<file path="config.mk">
export PLATFORM = asap7
export DESIGN_NAME = seq_multiplier
export DESIGN_NICKNAME = d
export VERILOG_FILES = /design/src/rtl/mul_pkg.sv /design/src/rtl/mul_shift_add_dp.sv /design/src/rtl/seq_multiplier.sv
export SDC_FILE = /design/constraint.sdc
export NUM_CORES = 1
export LEC_CHECK = 0
export BUFFER_PORTS_ARGS = -buffer_cell BUFx2_ASAP7_75t_R
export CORE_MARGIN = 1
export CORE_UTILIZATION = 54
export CORNER = WC
export CTS_CLUSTER_SIZE = 40
export DETAILED_ROUTE_END_ITERATION = 8
export HOLD_SLACK_MARGIN = 10.0
export PLACE_DENSITY = 0.87
export RECOVER_POWER = 25
export SLEW_MARGIN = 25
export SYNTH_ARGS = -nofsm -noshare
export SYNTH_HDL_FRONTEND = slang
export SYNTH_HIERARCHICAL = 1
export SYNTH_MINIMUM_KEEP_SIZE = 0
export SYNTH_SLANG_ARGS = --single-unit
</file>
<file path="constraint.sdc">
# times in ps, capacitances in fF
create_clock -name clk -period 560 [get_ports clk]
set_input_delay 84 -clock clk [delete_from_list [all_inputs] [get_ports clk]]
set_output_delay 84 -clock clk [all_outputs]
set_load 2 [all_outputs]
</file>
<file path="src/rtl/mul_pkg.sv">
// Shared definitions for the sequential shift-add multiplier: FSM state
// encoding and iteration-counter sizing.
package mul_pkg;

    typedef enum logic {
        IDLE = 1'b0,
        CALC = 1'b1
    } state_t;

    // Counter must hold 0..w-1; never narrower than one bit.
    function automatic int cnt_width(input int w);
        return (w <= 2) ? 1 : $clog2(w);
    endfunction

endpackage

</file>
<file path="src/rtl/mul_shift_add_dp.sv">
// Shift-add datapath: accumulator, left-shifting multiplicand, right-shifting
// multiplier and iteration counter, sequenced by load/step from the FSM.
module mul_shift_add_dp
    import mul_pkg::*;
#(
    parameter int WIDTH = 4
) (
    input  logic                 clk,
    input  logic                 rst,
    input  logic                 load,
    input  logic                 step,
    input  logic [WIDTH-1:0]     mcand_in,
    input  logic [WIDTH-1:0]     mplier_in,
    output logic [2*WIDTH-1:0]   acc_next,
    output logic                 last
);

    localparam int CW = cnt_width(WIDTH);

    logic [2*WIDTH-1:0] acc_reg;
    logic [2*WIDTH-1:0] mcand_reg;
    logic [WIDTH-1:0]   mplier_reg;
    logic [CW-1:0]      cnt_reg;

    // Value the accumulator takes on this step; also the final sum on the last step.
    assign acc_next = mplier_reg[0] ? (acc_reg + mcand_reg) : acc_reg;
    assign last     = (cnt_reg == CW'(WIDTH - 1));

    always_ff @(posedge clk) begin
        if (rst) begin
            acc_reg    <= '0;
            mcand_reg  <= '0;
            mplier_reg <= '0;
            cnt_reg    <= '0;
        end else if (load) begin
            acc_reg    <= '0;
            mcand_reg  <= {{WIDTH{1'b0}}, mcand_in};
            mplier_reg <= mplier_in;
            cnt_reg    <= '0;
        end else if (step) begin
            acc_reg    <= acc_next;
            mcand_reg  <= mcand_reg << 1;
            mplier_reg <= mplier_reg >> 1;
            cnt_reg    <= cnt_reg + CW'(1);
        end
    end

endmodule

</file>
<file path="src/rtl/seq_multiplier.sv">
// Sequential WIDTH x WIDTH multiplier, unsigned or two's complement per operation.
// Works on magnitudes and negates the final sum when operand signs differ.
module seq_multiplier
    import mul_pkg::*;
#(
    parameter int WIDTH = 4
) (
    input  logic                 clk,
    input  logic                 rst,
    input  logic                 start,
    input  logic                 signed_mode,
    input  logic [WIDTH-1:0]     operand1,
    input  logic [WIDTH-1:0]     operand2,
    output logic                 busy,
    output logic                 done,
    output logic [2*WIDTH-1:0]   product
);

    state_t             state_reg;
    state_t             state_next;
    logic               load;
    logic               step;
    logic               last;
    logic               neg_reg;
    logic               done_reg;
    logic [2*WIDTH-1:0] product_reg;
    logic [2*WIDTH-1:0] acc_next;
    logic [WIDTH-1:0]   mag1;
    logic [WIDTH-1:0]   mag2;

    // -2^(WIDTH-1) negates to itself, which reads correctly as an unsigned magnitude.
    assign mag1 = (signed_mode && operand1[WIDTH-1]) ? -operand1 : operand1;
    assign mag2 = (signed_mode && operand2[WIDTH-1]) ? -operand2 : operand2;

    mul_shift_add_dp #(
        .WIDTH(WIDTH)
    ) u_dp (
        .clk      (clk),
        .rst      (rst),
        .load     (load),
        .step     (step),
        .mcand_in (mag1),
        .mplier_in(mag2),
        .acc_next (acc_next),
        .last     (last)
    );

    always_comb begin
        state_next = state_reg;
        load       = 1'b0;
        step       = 1'b0;
        case (state_reg)
            IDLE: begin
                if (start) begin
                    load       = 1'b1;
                    state_next = CALC;
                end
            end
            CALC: begin
                step = 1'b1;
                if (last) begin
                    state_next = IDLE;
                end
            end
            default: state_next = IDLE;
        endcase
    end

    always_ff @(posedge clk) begin
        if (rst) begin
            state_reg   <= IDLE;
            neg_reg     <= 1'b0;
            done_reg    <= 1'b0;
            product_reg <= '0;
        end else begin
            state_reg <= state_next;
            done_reg  <= step && last;
            if (load) begin
                neg_reg <= signed_mode & (operand1[WIDTH-1] ^ operand2[WIDTH-1]);
            end
            if (step && last) begin
                product_reg <= neg_reg ? -acc_next : acc_next;
            end
        end
    end

    assign busy    = (state_reg == CALC);
    assign done    = done_reg;
    assign product = product_reg;

endmodule

</file>
==> flow_metrics.py <==
metrics = {
    "worst_setup_path": {
        "cpPeakStageDelay_ps": 105,
        "crit_start": "u_dp/mcand_reg[0]",
        "cp_common_cell": "OR3x1",
        "slowest_stage": "DFFHQNx1",
        "crit_path_end": "product[7]",
        "critPathLaunchType": "flip-flop",
        "cp_max_fo": 4,
        "worst_ep_required_time_ps": 620,
        "worst-setup-path-type": "flip-flop to flip-flop",
        "end_kind": "flip-flop",
        "worstRegToRegCells": 11,
        "worstReg2RegStart": "u_dp/mcand_reg[0]",
        "r2r_end": "product[7]",
        "path_cells": "NOR2x1 > FAx1 > MAJx2 > OA221x2 > OR3x1 > AOI21x1 > XNOR2x2 > OR3x1 > OA21x2 > XOR2x2 > AO21x1",
        "worst_ep_arrival_time_ps": 639,
        "worst-r2r-setup-slack_ps": -19,
    },
    "power": {
        "switching_share_pct": 26.2,
        "cell_internal_pwr_uw": 106,
        "p_leak_uw": 0.508,
        "power_frac_clock_pct": 36.4,
        "combPwrFrac_pct": 22.0,
        "ir_drop_uv": 1240,
        "power_density_mw_per_mm2": 3770,
        "seq_power_share_pct": 41.6,
        "net-switching-power_uw": 37.9,
    },
    "clock_network": {
        "path_clk_slew_ps": 47,
        "clk_latency_ps": 78,
        "hold_buffers": 0,
        "cts-root-buf": "BUFx2",
        "htree_levels": 2,
        "cts.sink_count": 33,
        "clk_path_buf_depth": 2,
        "cts_made_buffers": 5,
        "cts_tree": "built",
    },
    "global_route": {
        "gr-total-overflow": 0,
        "grt_pass1_wl_um": 964,
        "grt_pass1_vias": 2264,
        "grt_start_max_net_pins": 20,
        "track_usage_pct": 7.38,
    },
    "route": {
        "drcViolationCount": 0,
        "wl_m3_um": 296,
        "avgRoutedWirePerCell_um": 1.51,
        "wirelength_um": 556,
        "drtIter0Drc": 27,
        "drt-pass1-iter-count": 4,
        "m4_length_um": 46,
        "viasPerCell": 6.50,
        "dr_total_vias": 2384,
        "ant_nets": 0,
        "wl_m2_um": 198,
    },
    "min_path": {
        "min_path_type": "input port to flip-flop",
    },
    "synth": {
        "ys_seq_area_share_pct": 28.3,
        "synth_area_um2": 34.0,
        "postSynthCellCount": 276,
        "syn-num-nets": 289,
        "syn-mean-instance-area_um2": 0.123,
        "ys_warn_count": 33,
        "synth-seq-cells": 33,
        "ys_top_cells_by_area": "DFFHQNx1 28%, OA211x2 8.9%, NAND2x1 5.9%",
        "yosysUniqueCellTypes": 34,
        "synth_top_area_share_pct": 28.3,
        "yosys.area.top_type": "DFFHQNx1",
    },
    "floorplanning": {
        "dieArea_um2": 98.7,
        "die_y_um": 9.93,
        "ios": 22,
        "design.core.area_um2": 61.7,
        "rows": 29,
        "initial_core_util_pct": 55.1,
        "chipWidth_um": 9.93,
    },
    "run_status": {
        "outcome": "finished, violations left",
        "violations": "negative setup slack",
    },
    "place": {
        "place.gp.congestion": 0.507,
        "dp_cells": 355,
        "port_buffers": 21,
        "dp_hpwl_um": 432,
    },
    "sta": {
        "worst_slew_pin_slew_ps": 206,
        "slew_headroom_pct": 35.6,
        "finClkSkew_ps": 7.37,
        "holdWs_ps": 38.8,
        "hold_viol": 0,
        "period_minus_slack_ps": 579,
        "final-max-slew-violation-count": 0,
        "setup_ws_ps": -19.1,
        "setup_tns_ps": -38.8,
        "setup_viol": 3,
        "rsz0062_at_grt": "yes",
        "timing.final.crit_share_pct": 103,
        "max_freq_mhz": 1730,
    },
    "final_layout": {
        "syn2layout_area_growth_pct": 12.6,
        "stdcell_count": 367,
        "diodes": 0,
        "drive_above_1_share_pct": 46.6,
        "nets": 321,
        "fin_util_pct": 62.0,
    },
    "job": {
        "max-cap-violations": 0,
    },
}
## worst max-delay path: cells and delay by family (launching register included)
kind	cells	cell delay [ps]
and+or+nand+nor	3	124
AOI/OAI and AO/OA	4	136
adders and majority gates	2	91
xor gates and xnor gates	2	107
DFF	1	105
## cell type report
cell class | count | area (µm²)
inverters | 28 | 1.27
fillers | 297 | 23.5
multi-input cells | 185 | 20.4
flip-flops and latches | 33 | 9.62
clock buffers | 8 | 1.21
repair buffers | 55 | 4.05
well taps | 58 | 1.69
## cell usage after synthesis, drive strengths merged
master / n
OA221: 1
OA21: 12
NOR3: 1
AND2: 8
AND3: 12
OR2: 2
DFFHQN: 33
AND4: 1
AND5: 2
BUF: 30
FA: 1
AO221: 2
NOR2: 20
OA211: 26
OR5: 1
NAND3: 1
OR4: 3
OAI21: 7
XNOR2: 12
AO21: 10
XOR2: 11
INV: 28
MAJ: 5
OA22: 1
NAND2: 23
OR3: 11
OA222: 1
AOI21: 11
## logic make-up after synthesis
family / synth area share [%]
and+or+nand+nor: 22.9
AOI/OAI and AO/OA: 23.8
buffers and inverters: 11.6
DFF: 28.3
xor gates and xnor gates: 10.9
adders and majority gates: 2.53
## power by group through the flow
stage / Combinational (µW) / Clock (µW) / Sequential, µW
final: 31.8 / 52.6 / 60.0
after global routing: 33.5 / 54.9 / 60.2
after CTS: 31.5 / 52.8 / 60.0
after detailed placement: 31.0 / 0 / 62.3
after global placement: 30.6 / 0 / 62.2
after floorplan: 26.8 / 0 / 62.0
## through the flow
stage                     power, µW  instance area [µm²]  setup WS [ps]
after floorplan                88.8                 34.0          -38.5
after global routing            149                 38.3          -30.4
after global placement         92.8                 36.7          -9.29
final                           144                 38.3          -19.1
after detailed placement       93.3                 36.7          -22.0
after CTS                       144                 38.1          -18.8
## layout by cell type (no fill, tap or decap)
cell type  Yosys  routed
BUFx2         21      57
DFFHQNx1      33      33
OA211x2       26      26
INVx1         26      25
NAND2x1       23      23
NOR2x1        20      20
AND3x1        12      12
OA21x2        12      12
XNOR2x2       12      12
OR3x1         11      11
AOI21x1       11      11
XOR2x2        10      10
AO21x1        10      10
AND2x2         7       7
OAI21x1        7       7
MAJx2          5       5
INVx2          2       3
OR4x1          3       3
BUFx3          1       3
OR2x2          2       2
BUFx10         0       2
AO221x1        2       2
AND5x1         2       2
XOR2x1         1       1
BUFx24         0       1
OA222x2        1       1
AND2x4         1       1
OA22x2         1       1
OA221x2        1       1
NOR3x1         1       1
NAND3x1        1       1
AND4x1         1       1
OR5x1          1       1
FAx1           1       1
## per-layer routing
layer	up-vias	global-route usage (%)	share of wire, %
M3	101	16.2	53
M7	-	0	0
M2	1283	14.7	36
M6	0	0	0
M5	0	2.24	2.3
M4	16	2.52	8.3
M1	984	-	-
## how the worst min path moves through the flow
stage | depth (start not counted) | start | end
floorplan | 2 | operand2[0] | u_dp/mplier_reg[0]
global placement | 2 | u_dp/mplier_reg[3] | u_dp/mplier_reg[3]
detailed placement | 2 | u_dp/mplier_reg[3] | u_dp/mplier_reg[3]
CTS | 3 | operand2[0] | u_dp/mplier_reg[0]
global route | 3 | operand2[0] | u_dp/mplier_reg[0]
finish | 3 | operand2[0] | u_dp/mplier_reg[0]
## timing repair
item	4_1_cts	5_1_grt
pin swaps	2	1
setup endpoints to repair	3	4
gates resized for setup	2	0
setup buffers	2	2
(Power assumes the default switching activity.)
